--- src/rtl/midi_parser_pkg.sv ---
// MIDI package: shared types, constants and helpers for the MIDI byte-stream parser.
// Contents:
//   byte_type_t, message_type_t, note_state_t, controller_t  - enums
//   message_t, note_change_t, control_change_t               - packed payload structs
//   CHANNEL_ANY                                              - channel wildcard constant
//   data_byte_count()                                        - data bytes per message type
//   is_mapped_controller()                                   - controller number in 21..28
package MIDI;

    typedef enum logic {
        DATA   = 1'b0,
        STATUS = 1'b1
    } byte_type_t;

    typedef enum logic [3:0] {
        NONE             = 4'h0,
        NOTE_OFF         = 4'h8,
        NOTE_ON          = 4'h9,
        POLY_PRESSURE    = 4'hA,
        CONTROL_CHANGE   = 4'hB,
        PROGRAM_CHANGE   = 4'hC,
        CHANNEL_PRESSURE = 4'hD,
        PITCH_BEND       = 4'hE
    } message_type_t;

    typedef enum logic {
        OFF = 1'b0,
        ON  = 1'b1
    } note_state_t;

    // Controllers 21..28 drive the synth voice parameters.
    typedef enum logic [6:0] {
        NO_CONTROLLER = 7'd0,
        CUTOFF        = 7'd21,
        RESONANCE     = 7'd22,
        ENV_AMOUNT    = 7'd23,
        ATTACK        = 7'd24,
        DECAY         = 7'd25,
        SUSTAIN       = 7'd26,
        RELEASE       = 7'd27,
        LFO_RATE      = 7'd28
    } controller_t;

    typedef struct packed {
        message_type_t message_type;
        logic [6:0]    data_byte1;
        logic [6:0]    data_byte2;
    } message_t;

    typedef struct packed {
        note_state_t state;
        logic [6:0]  note;
        logic [6:0]  velocity;
    } note_change_t;

    typedef struct packed {
        controller_t controller;
        logic [6:0]  value;
    } control_change_t;

    // Wildcard sentinel: one past the highest real channel number.
    localparam logic [4:0] CHANNEL_ANY = 5'h10;

    function automatic logic [1:0] data_byte_count(message_type_t t);
        return (t == PROGRAM_CHANGE || t == CHANNEL_PRESSURE) ? 2'd1 : 2'd2;
    endfunction

    function automatic logic is_mapped_controller(logic [6:0] num);
        return (num >= 7'd21) && (num <= 7'd28);
    endfunction

endpackage

--- src/rtl/midi_message_decode.sv ---
// midi_message_decode: combinational decode of a complete channel message into
// note and controller events.
// Ports:
//   msg      - complete channel message
//   note_hit - msg is NOTE_ON/NOTE_OFF; note holds the decoded event
//   note     - decoded note event
//   cc_hit   - msg is CONTROL_CHANGE for a controller in 21..28
//   cc       - decoded controller event
module midi_message_decode
    import MIDI::*;
(
    input  message_t        msg,
    output logic            note_hit,
    output note_change_t    note,
    output logic            cc_hit,
    output control_change_t cc
);

    always_comb begin
        note_hit = 1'b0;
        note     = '{state: OFF, note: msg.data_byte1, velocity: msg.data_byte2};
        cc_hit   = 1'b0;
        cc       = '{controller: controller_t'(msg.data_byte1), value: msg.data_byte2};
        case (msg.message_type)
            NOTE_ON: begin
                note_hit = 1'b1;
                // Velocity 0 is the running-status idiom for note off.
                if (msg.data_byte2 != 7'd0) begin
                    note.state = ON;
                end else begin
                    note.velocity = 7'd0;
                end
            end
            NOTE_OFF:       note_hit = 1'b1;
            CONTROL_CHANGE: cc_hit   = is_mapped_controller(msg.data_byte1);
            default:        ;
        endcase
    end

endmodule

--- src/rtl/midi_parser.sv ---
// midi_parser: turns a stream of received MIDI bytes into channel messages with
// running status, and decodes note and controller events.
// Parameters:
//   CHANNEL - channel accepted when OMNI=0
//   OMNI    - accept all 16 channels when 1
// Ports:
//   clk, rst_n             - clock, asynchronous active-low reset
//   byte_valid, byte_data  - one received byte per cycle, no back-pressure
//   message_valid, message - one-cycle pulse + last emitted channel message (held)
//   note_change_valid/note_change       - pulse + last note event (held)
//   control_change_valid/control_change - pulse + last controller event (held)
module midi_parser
    import MIDI::*;
#(
    parameter logic [3:0] CHANNEL = 4'd0,
    parameter bit         OMNI    = 1'b1
) (
    input  logic            clk,
    input  logic            rst_n,
    input  logic            byte_valid,
    input  logic [7:0]      byte_data,
    output logic            message_valid,
    output message_t        message,
    output logic            note_change_valid,
    output note_change_t    note_change,
    output logic            control_change_valid,
    output control_change_t control_change
);

    typedef enum logic [1:0] {
        StIdle,
        StData1,
        StData2
    } state_t;

    state_t        state_q;
    message_type_t rs_type_q;
    logic [3:0]    rs_channel_q;
    logic [6:0]    data1_q;

    logic         complete;
    message_t     cand;
    logic         chan_ok;
    logic         note_hit;
    logic         cc_hit;
    note_change_t    dec_note;
    control_change_t dec_cc;

    assign chan_ok = OMNI || (rs_channel_q == CHANNEL);

    // Message formed by the byte on the bus, valid when complete is set.
    always_comb begin
        complete = 1'b0;
        cand     = '{message_type: rs_type_q, data_byte1: byte_data[6:0], data_byte2: 7'd0};
        if (byte_valid && byte_type_t'(byte_data[7]) == DATA) begin
            if (state_q == StData1 && data_byte_count(rs_type_q) == 2'd1) begin
                complete = 1'b1;
            end else if (state_q == StData2) begin
                complete        = 1'b1;
                cand.data_byte1 = data1_q;
                cand.data_byte2 = byte_data[6:0];
            end
        end
    end

    midi_message_decode u_decode (
        .msg      (cand),
        .note_hit (note_hit),
        .note     (dec_note),
        .cc_hit   (cc_hit),
        .cc       (dec_cc)
    );

    always_ff @(posedge clk or negedge rst_n) begin
        if (!rst_n) begin
            state_q              <= StIdle;
            rs_type_q            <= NONE;
            rs_channel_q         <= 4'd0;
            data1_q              <= 7'd0;
            message_valid        <= 1'b0;
            message              <= '{message_type: NONE, data_byte1: 7'd0, data_byte2: 7'd0};
            note_change_valid    <= 1'b0;
            note_change          <= '{state: OFF, note: 7'd0, velocity: 7'd0};
            control_change_valid <= 1'b0;
            control_change       <= '{controller: NO_CONTROLLER, value: 7'd0};
        end else begin
            message_valid        <= 1'b0;
            note_change_valid    <= 1'b0;
            control_change_valid <= 1'b0;
            if (byte_valid) begin
                if (byte_type_t'(byte_data[7]) == STATUS) begin
                    if (byte_data[7:4] != 4'hF) begin
                        rs_type_q    <= message_type_t'(byte_data[7:4]);
                        rs_channel_q <= byte_data[3:0];
                        state_q      <= StData1;
                    end else if (!byte_data[3]) begin
                        // System common/exclusive cancels running status.
                        rs_type_q    <= NONE;
                        rs_channel_q <= 4'd0;
                        state_q      <= StIdle;
                    end
                    // 0xF8-0xFF real-time bytes fall through untouched.
                end else begin
                    unique case (state_q)
                        StIdle:  ;
                        StData1: begin
                            data1_q <= byte_data[6:0];
                            if (data_byte_count(rs_type_q) == 2'd2) begin
                                state_q <= StData2;
                            end
                        end
                        StData2: state_q <= StData1;
                    endcase
                    if (complete && chan_ok) begin
                        message_valid <= 1'b1;
                        message       <= cand;
                        if (note_hit) begin
                            note_change_valid <= 1'b1;
                            note_change       <= dec_note;
                        end
                        if (cc_hit) begin
                            control_change_valid <= 1'b1;
                            control_change       <= dec_cc;
                        end
                    end
                end
            end
        end
    end

endmodule

--- config.mk ---
export PLATFORM = asap7
export DESIGN_NAME = midi_parser
export DESIGN_NICKNAME = d
export VERILOG_FILES = /design/src/rtl/midi_parser_pkg.sv /design/src/rtl/midi_message_decode.sv /design/src/rtl/midi_parser.sv
export SDC_FILE = /design/constraint.sdc
export NUM_CORES = 1
export LEC_CHECK = 0
export BUFFER_PORTS_ARGS = -buffer_cell BUFx4_ASAP7_75t_R
export CAP_MARGIN = 30
export CORE_UTILIZATION = 60
export CORNER = TC
export CTS_BUF_LIST = BUFx2_ASAP7_75t_R BUFx4_ASAP7_75t_R BUFx8_ASAP7_75t_R
export CTS_CLUSTER_SIZE = 28
export DETAILED_ROUTE_END_ITERATION = 8
export PLACE_DENSITY_LB_ADDON = 0.05
export SKIP_LAST_GASP = 1
export SLEW_MARGIN = 10
export SYNTH_ARGS = -nofsm -noshare
export SYNTH_HDL_FRONTEND = slang
export SYNTH_SLANG_ARGS = --single-unit
--- constraint.sdc ---
# times in ps, capacitances in fF
create_clock -name clk -period 540 [get_ports clk]
set_input_delay 81 -clock clk [delete_from_list [all_inputs] [get_ports clk]]
set_output_delay 81 -clock clk [all_outputs]
set_load 3 [all_outputs]
==> metrics.cfg, run 1 <==
[yosys]
yosys.area.top_type_share=0.542
async_flop_share=1.00
synth.largest_area_cell=DFFASRHQNx1
yosysSeqAreaShare=0.542
yosysMostFrequentCell=INVx1
ys_top_cells_by_area=DFFASRHQNx1, INVx1, AOI21x1
yosys-top-cells-count=INVx1, DFFASRHQNx1, NAND2x1
synth_flop_cell=DFFASRHQNx1
ys_ff_latch=63
yosysWarnings=1
syn_inst=302
synth_cell_types=26
synth_area_sq_um=44.1
avgSynthCellArea_sq_um=0.146

[placed_design]
gp_congestion=0.546
io_buffer_count=60
dp_hpwl_microns=615

[critical_path]
crit_top_cell=OA21x2
setup.worst_path.start=state_q[0]
rr_startpoint=state_q[0]
cpPeakStageDelay_ps=83
arrival_ps=465
critPathKind=reg -> reg
cp_top_family=simple AND/OR/NAND/NOR gates
worst-path-buf-inv=2
crit_chain=INVx1 > OR4x1 > OA21x2 > INVx2 > AND5x2 > NAND2x1 > OA21x2
endpoint_kind=flop
startpoint_type=flop
required_ps=584
crit_fanout=17
slowest_stage=DFFASRHQNx1

[sta]
finalSetupTns_ps=0
finalMaxSlewViolations=0
rsz0062_at_grt=false
fin_skew_ps=6.23
slew_headroom=0.533
min_period_ps=421
hold_viol=0
period_share=0.779
setup_viol_count_final=0
fmax_mhz=2380
holdWs_ps=42.1
tightest_slew_ps=149

[clocking]
cts_resized=0
clock_latency_ps=62
h-tree-depth=3
numCtsBuffers=9
cts-hold-fix-buffers=0
cts_setup_buffers=0
path_clk_slew_ps=33
numClockSinks=63
tritoncts=built
clk_path_buf_depth=2
cts-root-buf=BUFx2

[global_route]
grt.overflow.total=0
grt_usage=0.0957
grt_max_degree=64
grt_pass1_wl_microns=1360
grt_pass1_vias=2877

[floorplan]
core_sq_um=71.4
fp.dieW_microns=10.6
die_height_microns=10.6
initial_core_util=0.617
dieArea_sq_um=112
io_pins=61
row_count=31

[detailed_routing]
drt_iter0_drc=89
wl_m4_microns=78
m3_length_microns=417
num_vias=3039
wl_m2_microns=284
drt-pass1-iter-count=3
drc=0
routed_via_density=6.25
routed_wl_microns=819
ant_nets=0
drt-wirelength-per-cell_microns=1.69

[job]
cap_violations=0

[outcome]
outcome=complete, no violations

[layout]
final_layout_size_suffix_gt1_frac=0.304
areaGrowthSynthToFinish_pct=23.5
final_net_count=430
diodes=0
n_fill_cell=359

[pwr]
vdd_drop_max_mv=2.12
pwr_density_cell_nw_per_um2=8980
leakage_nw=40.8

[min_path]
hold_class=in -> async

[layer usage]
layer,vias up,GRT usage,share of wire
M1,1136,-,-
M2,1638,0.210,0.35
M3,217,0.192,0.51
M4,48,0.0277,0.095
M5,0,0.0414,0.048
M6,0,0,0
M7,-,0,0
[worst reg2reg max path, stage by stage (launching register included)]
cell,delay [ps]
DFFASRHQNx1,83
INVx1,30
OR4x1,25
OA21x2,52
INVx2,46
AND5x2,56
NAND2x1,70
OA21x2,43
[final cells by class]
type	instances	area, sq um	share of cell area
tie	63	2.76	0.0506
tap	62	1.81	0.0332
multi-input combinational	153	15.5	0.285
inverter	67	2.97	0.0546
timing repair buffer	62	6.30	0.116
sequential	63	23.9	0.439
clock inverter	4	0.248	0.00455
clock buffer	12	0.977	0.0179
[final timing paths]
path	slack [ps]	endpoint	cells after the start
worst max-delay path	119	control_change[7]	7
worst min-delay path	42	note_change[0]	1
worst max register to register	119	control_change[7]	7
worst min register to register	56	message[5]	1
max in group asynchronous	455	message[13]	1
min in group clk	49	data1_q[0]	2
[cells in the final DEF, fill, tap and decap left out]
| master | instances |
|---|---|
| AND2x2 | 18 |
| AND3x1 | 7 |
| AND4x1 | 6 |
| AND5x1 | 3 |
| AND5x2 | 1 |
| AO21x1 | 23 |
| AO22x1 | 3 |
| AOI21x1 | 21 |
| AOI22x1 | 2 |
| BUFx2 | 11 |
| BUFx3 | 2 |
| BUFx4 | 60 |
| BUFx8 | 1 |
| DFFASRHQNx1 | 63 |
| INVx1 | 64 |
| INVx2 | 6 |
| INVx3 | 1 |
| NAND2x1 | 24 |
| NOR2x1 | 1 |
| OA211x2 | 7 |
| OA21x2 | 20 |
| OAI21x1 | 7 |
| OR2x2 | 1 |
| OR3x1 | 1 |
| OR4x1 | 6 |
| OR5x1 | 1 |
| TIEHIx1 | 63 |
| XNOR2x2 | 1 |
[state kept, by name, indices dropped and copies added (netlist names)]
signal                flops
note_change_valid         1
control_change           14
note_change              15
rs_type_q                 4
message                  18
state_q                   2
message_valid             1
data1_q                   7
control_change_valid      1
[logic make-up (layout without fill, tap and decap cells)]
family,Yosys count,after routing,share of synthesized area
other,1,63,0.000992
DFF,63,63,0.542
AOI/OAI and AO/OA,83,83,0.200
buffers and inverters,85,145,0.105
xor gates and xnor gates,1,1,0.00364
and+or+nand+nor,69,69,0.148
[per-stage QoR]
step / std cells / total power [W] / utilization / cell area, sq um / worst slack, ps
after floorplan: 364 / 0.000340 / - / 46.8 / 194
after global placement: 470 / 0.000416 / 0.745 / 53.2 / 110
after detailed placement: 470 / 0.000417 / 0.745 / 53.2 / 105
after CTS: 486 / 0.000490 / 0.763 / 54.5 / 122
after global routing: 486 / 0.000505 / 0.763 / 54.5 / 102
final: 486 / 0.000489 / 0.763 / 54.5 / 119
[power by group]
group / leakage [nW] / switching (W) / internal, W
clock: 1.22 / 0.0000480 / 0.0000285
sequential: 11.3 / 0.0000293 / 0.000186
combinational: 28.3 / 0.0000963 / 0.000100
No activity file was read; power rests on OpenSTA's default activity.
==> run 2: changes to the inputs <==
--- a/config.mk
+++ b/config.mk
@@ -7,7 +7,7 @@
 export LEC_CHECK = 0
 export BUFFER_PORTS_ARGS = -buffer_cell BUFx4_ASAP7_75t_R
 export CAP_MARGIN = 30
-export CORE_UTILIZATION = 60
+export CORE_UTILIZATION = 58
 export CORNER = TC
 export CTS_BUF_LIST = BUFx2_ASAP7_75t_R BUFx4_ASAP7_75t_R BUFx8_ASAP7_75t_R
 export CTS_CLUSTER_SIZE = 28
==> constraint.sdc (replaced) <==
# times in ps, capacitances in fF
create_clock -name clk -period 396 [get_ports clk]
set_input_delay 59.4 -clock clk [delete_from_list [all_inputs] [get_ports clk]]
set_output_delay 59.4 -clock clk [all_outputs]
set_load 3 [all_outputs]
==> run 2 against run 1 <==
Effect of this change: setup slack worse by 87 ps; fmax up 16%; via count stayed put; final area rose by 1.6%; critical path depth is 1 higher; final cell count increased by 1.2%; count of clock-buffer cells in the layout did not move; first-iteration DRC count fell by 5.6%; global-route usage fell by 0.070 points; highest routed layer unchanged.
==> metrics.cfg, run 2 (synthesized netlist as in run 1, its figures left out) <==
[pwr]
p_int_w=0.000445  ; +41%
leakage_nw=42.6  ; +4.6%
pwr_density_cell_nw_per_um2=12300  ; +37%
vdd_drop_max_mv=2.91  ; +38%
p_sw_frac=0.349  ; -0.00635
pwr-share-seq=0.429  ; -0.012
power_switching_w=0.000238  ; +37%
p_clk_frac=0.178  ; +0.022
combPwrFrac=0.394  ; -0.008

[outcome]
outcome=complete, no violations

[floorplan]
fp.dieW_microns=10.7  ; +1.4%
die_height_microns=10.7  ; +1.4%
initial_core_util=0.610  ; -0.00772
core_sq_um=72.3  ; +1.3%
io_pins=61  ; unchanged
row_count=31  ; unchanged
dieArea_sq_um=115  ; +2.8%

[sta]
period_share=0.919  ; +0.140
hold_viol=0  ; unchanged
holdWs_ps=16.9  ; -25.2 ps
finalMaxSlewViolations=0  ; unchanged
setup_viol_count_final=0  ; unchanged
min_period_ps=364  ; -56.7 ps
finalSetupTns_ps=0  ; unchanged
fin_skew_ps=6.08  ; -0.152 ps
tightest_slew_ps=167  ; +17.4 ps
rsz0062_at_grt=false
fmax_mhz=2750  ; +16%
slew_headroom=0.479  ; -0.0543

[global_route]
grt_usage=0.0950  ; -0.000700
grt_pass1_wl_microns=1380  ; +1.5%
grt_max_degree=64  ; unchanged
grt.overflow.total=0  ; unchanged
grt_pass1_vias=2975  ; +3.4%

[detailed_routing]
ant_nets=0  ; unchanged
drt_iter0_drc=84  ; -5.6%
num_vias=3039  ; unchanged
drt-pass1-iter-count=3  ; unchanged
m3_length_microns=421  ; +0.96%
wl_m2_microns=279  ; -1.8%
routed_via_density=6.18  ; -1.2%
wl_m4_microns=79  ; +1.3%
drt-wirelength-per-cell_microns=1.67  ; -0.62%
drc=0  ; unchanged
routed_wl_microns=824  ; +0.61%

[critical_path]
r2r-end=control_change[4]
worst-path-buf-inv=3  ; +1
crit_chain=INVx1 > OR4x1 > OA21x2 > INVx2 > AND5x2 > NAND2x1 > BUFx3 > AOI21x1
rr_startpoint=state_q[0]
slowest_stage=DFFASRHQNx1
endpoint_kind=flop
arrival_ps=406  ; -60 ps
critPathKind=reg -> reg
startpoint_type=flop
required_ps=437  ; -147 ps
rr_worst_depth=8  ; +1
timing.reg2reg.setup_slack_ps=32  ; -87 ps
crit_fanout=14  ; -3
cp_top_family=simple AND/OR/NAND/NOR gates
cpPeakStageDelay_ps=81  ; -2 ps

[clocking]
path_clk_slew_ps=31  ; -2 ps
numClockSinks=63  ; unchanged
cts_setup_buffers=0  ; unchanged
cts-hold-fix-buffers=0  ; unchanged
clk_path_buf_depth=2  ; unchanged
cts_resized=0  ; unchanged
clock_latency_ps=62  ; about the same
tritoncts=built
h-tree-depth=3  ; unchanged
cts-root-buf=BUFx2
numCtsBuffers=9  ; unchanged

[layout]
final_net_count=436  ; +1.4%
top_register=message
areaGrowthSynthToFinish_pct=25.5
largest_register_ff_count=18  ; unchanged
final_common_cell=INVx1
diodes=0  ; unchanged
final_layout_size_suffix_gt1_frac=0.314  ; +0.00971
final_cell_mix=INVx1, DFFASRHQNx1, TIEHIx1
top_regs=message x18, note_change x15, control_change x14

[placed_design]
gp_congestion=0.540  ; -1.0%
dp_hpwl_microns=629  ; +2.3%
io_buffer_count=60  ; unchanged

[min_path]
hold_class=in -> async

[job]
cap_violations=0  ; unchanged

[run 2: worst max path at each step]
stage | startpoint | to | slack (ps) | depth (start not counted)
after floorplan | state_q[1] | control_change[7] | 61 | 10
after global placement | byte_valid | control_change[5] | 43 | 9
after detailed placement | byte_valid | control_change[4] | 37 | 9
after CTS | state_q[0] | control_change[4] | 34 | 8
after global routing | state_q[0] | control_change[4] | 17 | 8
final | state_q[0] | control_change[4] | 32 | 8
[run 2: final cells by class]
type | instances | area, sq um
multi-input combinational | 153 | 15.5
timing repair buffer | 68 | 6.88
tap | 62 | 1.81
clock inverter | 4 | 0.335
tie | 63 | 2.76
sequential | 63 | 23.9
fill | 373 | 17.0
inverter | 67 | 2.97
clock buffer | 12 | 1.18
[run 2: worst register-to-register path: stages, from the launching register on]
cell and delay, ps:
DFFASRHQNx1 81, INVx1 26, OR4x1 62, OA21x2 33
INVx2 10, AND5x2 54, NAND2x1 26, BUFx3 35
AOI21x1 17
[run 2: stage by stage]
step | cells | util | worst slack [ps] | instance area, sq um | total power, W
after floorplan | 364 | - | 61.4 | 46.8 | 0.000464
after global placement | 476 | 0.744 | 43.4 | 53.8 | 0.000566
after detailed placement | 476 | 0.744 | 36.8 | 53.8 | 0.000569
after CTS | 492 | 0.765 | 33.6 | 55.3 | 0.000687
after global routing | 492 | 0.765 | 16.6 | 55.3 | 0.000707
final | 492 | 0.765 | 31.9 | 55.3 | 0.000683
[run 2: power by group through the flow]
stage	logic, W	registers, W	clock network [W]
floorplan	0.000171	0.000293	0
global placement	0.000268	0.000298	0
detailed placement	0.000270	0.000299	0
CTS	0.000271	0.000293	0.000123
global route	0.000282	0.000297	0.000129
finish	0.000269	0.000293	0.000121
[run 2: layer usage]
layer / share of wire / vias to the layer above / GRT usage
M5: 0.053 / 0 / 0.0416
M6: 0 / 0 / 0
M7: 0 / - / 0
M1: - / 1148 / -
M3: 0.51 / 187 / 0.192
M2: 0.34 / 1657 / 0.209
M4: 0.096 / 47 / 0.0252
==> run 3: changes to the inputs <==
--- a/config.mk
+++ b/config.mk
@@ -12,6 +12,7 @@
 export CTS_BUF_LIST = BUFx2_ASAP7_75t_R BUFx4_ASAP7_75t_R BUFx8_ASAP7_75t_R
 export CTS_CLUSTER_SIZE = 28
 export DETAILED_ROUTE_END_ITERATION = 8
+export MAX_ROUTING_LAYER = M5
 export PLACE_DENSITY_LB_ADDON = 0.05
 export SKIP_LAST_GASP = 1
 export SLEW_MARGIN = 10
==> run 3 against run 2 <==
Effect of this change: first-iteration DRC count grew 18%; power shrank 3.9%; register-to-register slack lost 3 ps; fmax fell by 0.88%; combinational power about the same; setup slack got worse by 3.2 ps; non-clock buffer count unchanged; sequential cell count is the same; final area is 0.98% lower; global-route usage up 3.1 points; utilization is 0.75 points lower; count of clock-buffer cells in the layout is 2 lower; critical endpoint unchanged; largest power group unchanged; highest routed layer unchanged.
==> metrics.cfg, run 3 (synthesized netlist as in run 1, its figures left out) <==
[detailed_routing]
drc=0  ; unchanged
routed_wl_microns=843  ; +2.3%
drt-wirelength-per-cell_microns=1.72  ; +2.5%
num_vias=3106  ; +2.2%
ant_nets=0  ; unchanged
routed_via_density=6.33  ; +2.4%
drt_iter0_drc=99  ; +18%
drt-pass1-iter-count=3  ; unchanged

[clocking]
cts-root-buf=BUFx2
numClockSinks=63  ; unchanged
cts-hold-fix-buffers=0  ; unchanged
clk_path_buf_depth=2  ; unchanged
clock_latency_ps=61  ; about the same
path_clk_slew_ps=29  ; -2 ps
cts_resized=0  ; unchanged
cts_setup_buffers=0  ; unchanged
numCtsBuffers=9  ; unchanged
h-tree-depth=3  ; unchanged
tritoncts=built

[floorplan]
dieArea_sq_um=115  ; unchanged
initial_core_util=0.610  ; unchanged
core_sq_um=72.3  ; unchanged
row_count=31  ; unchanged
io_pins=61  ; unchanged
die_height_microns=10.7  ; unchanged
fp.dieW_microns=10.7  ; unchanged

[sta]
finalSetupTns_ps=0  ; unchanged
tightest_slew_ps=188  ; +21.7 ps
fin_skew_ps=6.01  ; -0.0721 ps
min_period_ps=367  ; +3.23 ps
finalMaxSlewViolations=0  ; unchanged
fmax_mhz=2720  ; -0.88%
setup_viol_count_final=0  ; unchanged
rsz0062_at_grt=false
slew_headroom=0.411  ; -0.0679
period_share=0.928  ; +0.00816
hold_viol=0  ; unchanged

[outcome]
outcome=complete, no violations

[layout]
top_regs=message x18, note_change x15, control_change x14
final_util=0.758  ; -0.00746
largest_register_ff_count=18  ; unchanged
final_cell_mix=INVx1, DFFASRHQNx1, TIEHIx1
final_layout_size_suffix_gt1_frac=0.312  ; -0.00160
top_register=message
final_common_cell=INVx1
final_net_count=436  ; unchanged
n_fill_cell=388  ; +4.0%
diodes=0  ; unchanged
areaGrowthSynthToFinish_pct=24.3
finalNonFillerCells=491  ; -0.20%
final_area_sq_um=54.8  ; -0.98%

[pwr]
leakage_nw=41.7  ; -2.2%
vdd_drop_max_mv=2.58  ; -11%
pwr_density_cell_nw_per_um2=12000  ; -3.0%
power_w=0.000656  ; -3.9%

[global_route]
grt_pass1_vias=2903  ; -2.4%
grt_pass1_wl_microns=1380  ; +0.36%
grt.overflow.total=0  ; unchanged
grt_max_degree=64  ; unchanged
grt_usage=0.126  ; +0.0305

[critical_path]
startpoint_type=flop
endpoint_kind=flop
rr_startpoint=state_q[0]
critPathKind=reg -> reg
rr_worst_depth=8  ; unchanged
r2r-end=control_change[4]
crit_fanout=14  ; unchanged
required_ps=437  ; about the same
arrival_ps=408  ; +3 ps
timing.reg2reg.setup_slack_ps=29  ; -3 ps

[job]
cap_violations=0  ; unchanged

[placed_design]
dp_hpwl_microns=628  ; -0.14%
gp_congestion=0.574  ; +6.3%
io_buffer_count=60  ; unchanged
dp_cells=476  ; unchanged
dpl-instance-area_sq_um=53.8  ; -0.11%

[min_path]
hold_class=in -> async

==> run 3: changes by cell type in the layout (fill, tap and decap cells not counted), sizes merged <==
cell  previous run  this run
BUF             80        78
INV             71        72
==> run 3: cell type report <==
class / count / area (sq um) / share of cell area
Clock buffer: 10 / 0.729 / 0.0133
Sequential cell: 63 / 23.9 / 0.436
Inverter: 67 / 2.97 / 0.0543
Tie cell: 63 / 2.76 / 0.0503
Timing Repair Buffer: 68 / 6.82 / 0.125
Clock inverter: 5 / 0.306 / 0.00559
Tap cell: 62 / 1.81 / 0.0330
Multi-Input combinational cell: 153 / 15.5 / 0.283
==> run 3: routing by layer <==
layer,up-vias,GRT usage,routed length [microns]
M1,1147,-,-
M2,1669,0.210,279
M3,243,0.198,426
M4,47,0.0245,97
M5,0,0.0390,39
M6,0,-,0
M7,-,-,0
==> run 3: critical path, stage by stage, from the launching register on <==
cell	delay (ps)
DFFASRHQNx1	80
INVx1	26
OR4x1	62
OA21x2	33
INVx2	10
AND5x2	55
NAND2x1	27
BUFx3	37
AOI21x1	15
==> run 3: worst max-delay path by stage <==
stage | depth (start not counted) | to | startpoint
6_report | 8 | control_change[4] | state_q[0]
5_1_grt | 8 | control_change[1] | state_q[0]
4_1_cts | 8 | control_change[4] | state_q[0]
3_5_place_dp | 9 | control_change[5] | byte_valid
3_3_place_gp | 9 | control_change[5] | byte_valid
2_1_floorplan | 10 | control_change[7] | state_q[1]
==> run 3: power breakdown <==
group | internal, W | switching (W) | total [W]
Combinational | 0.000138 | 0.000132 | 0.000270
Sequential | 0.000254 | 0.0000393 | 0.000294
Clock | 0.0000287 | 0.0000637 | 0.0000924
Total | 0.000421 | 0.000235 | 0.000656
==> run 3: through the flow <==
stage / hold WS [ps] / worst slack, ps
floorplan: 38.2 / 61.4
global placement: 56.9 / 43.4
finish: 10.4 / 28.7
CTS: 24.1 / 34.9
global route: 21.2 / 16.8
detailed placement: 57.6 / 34.8
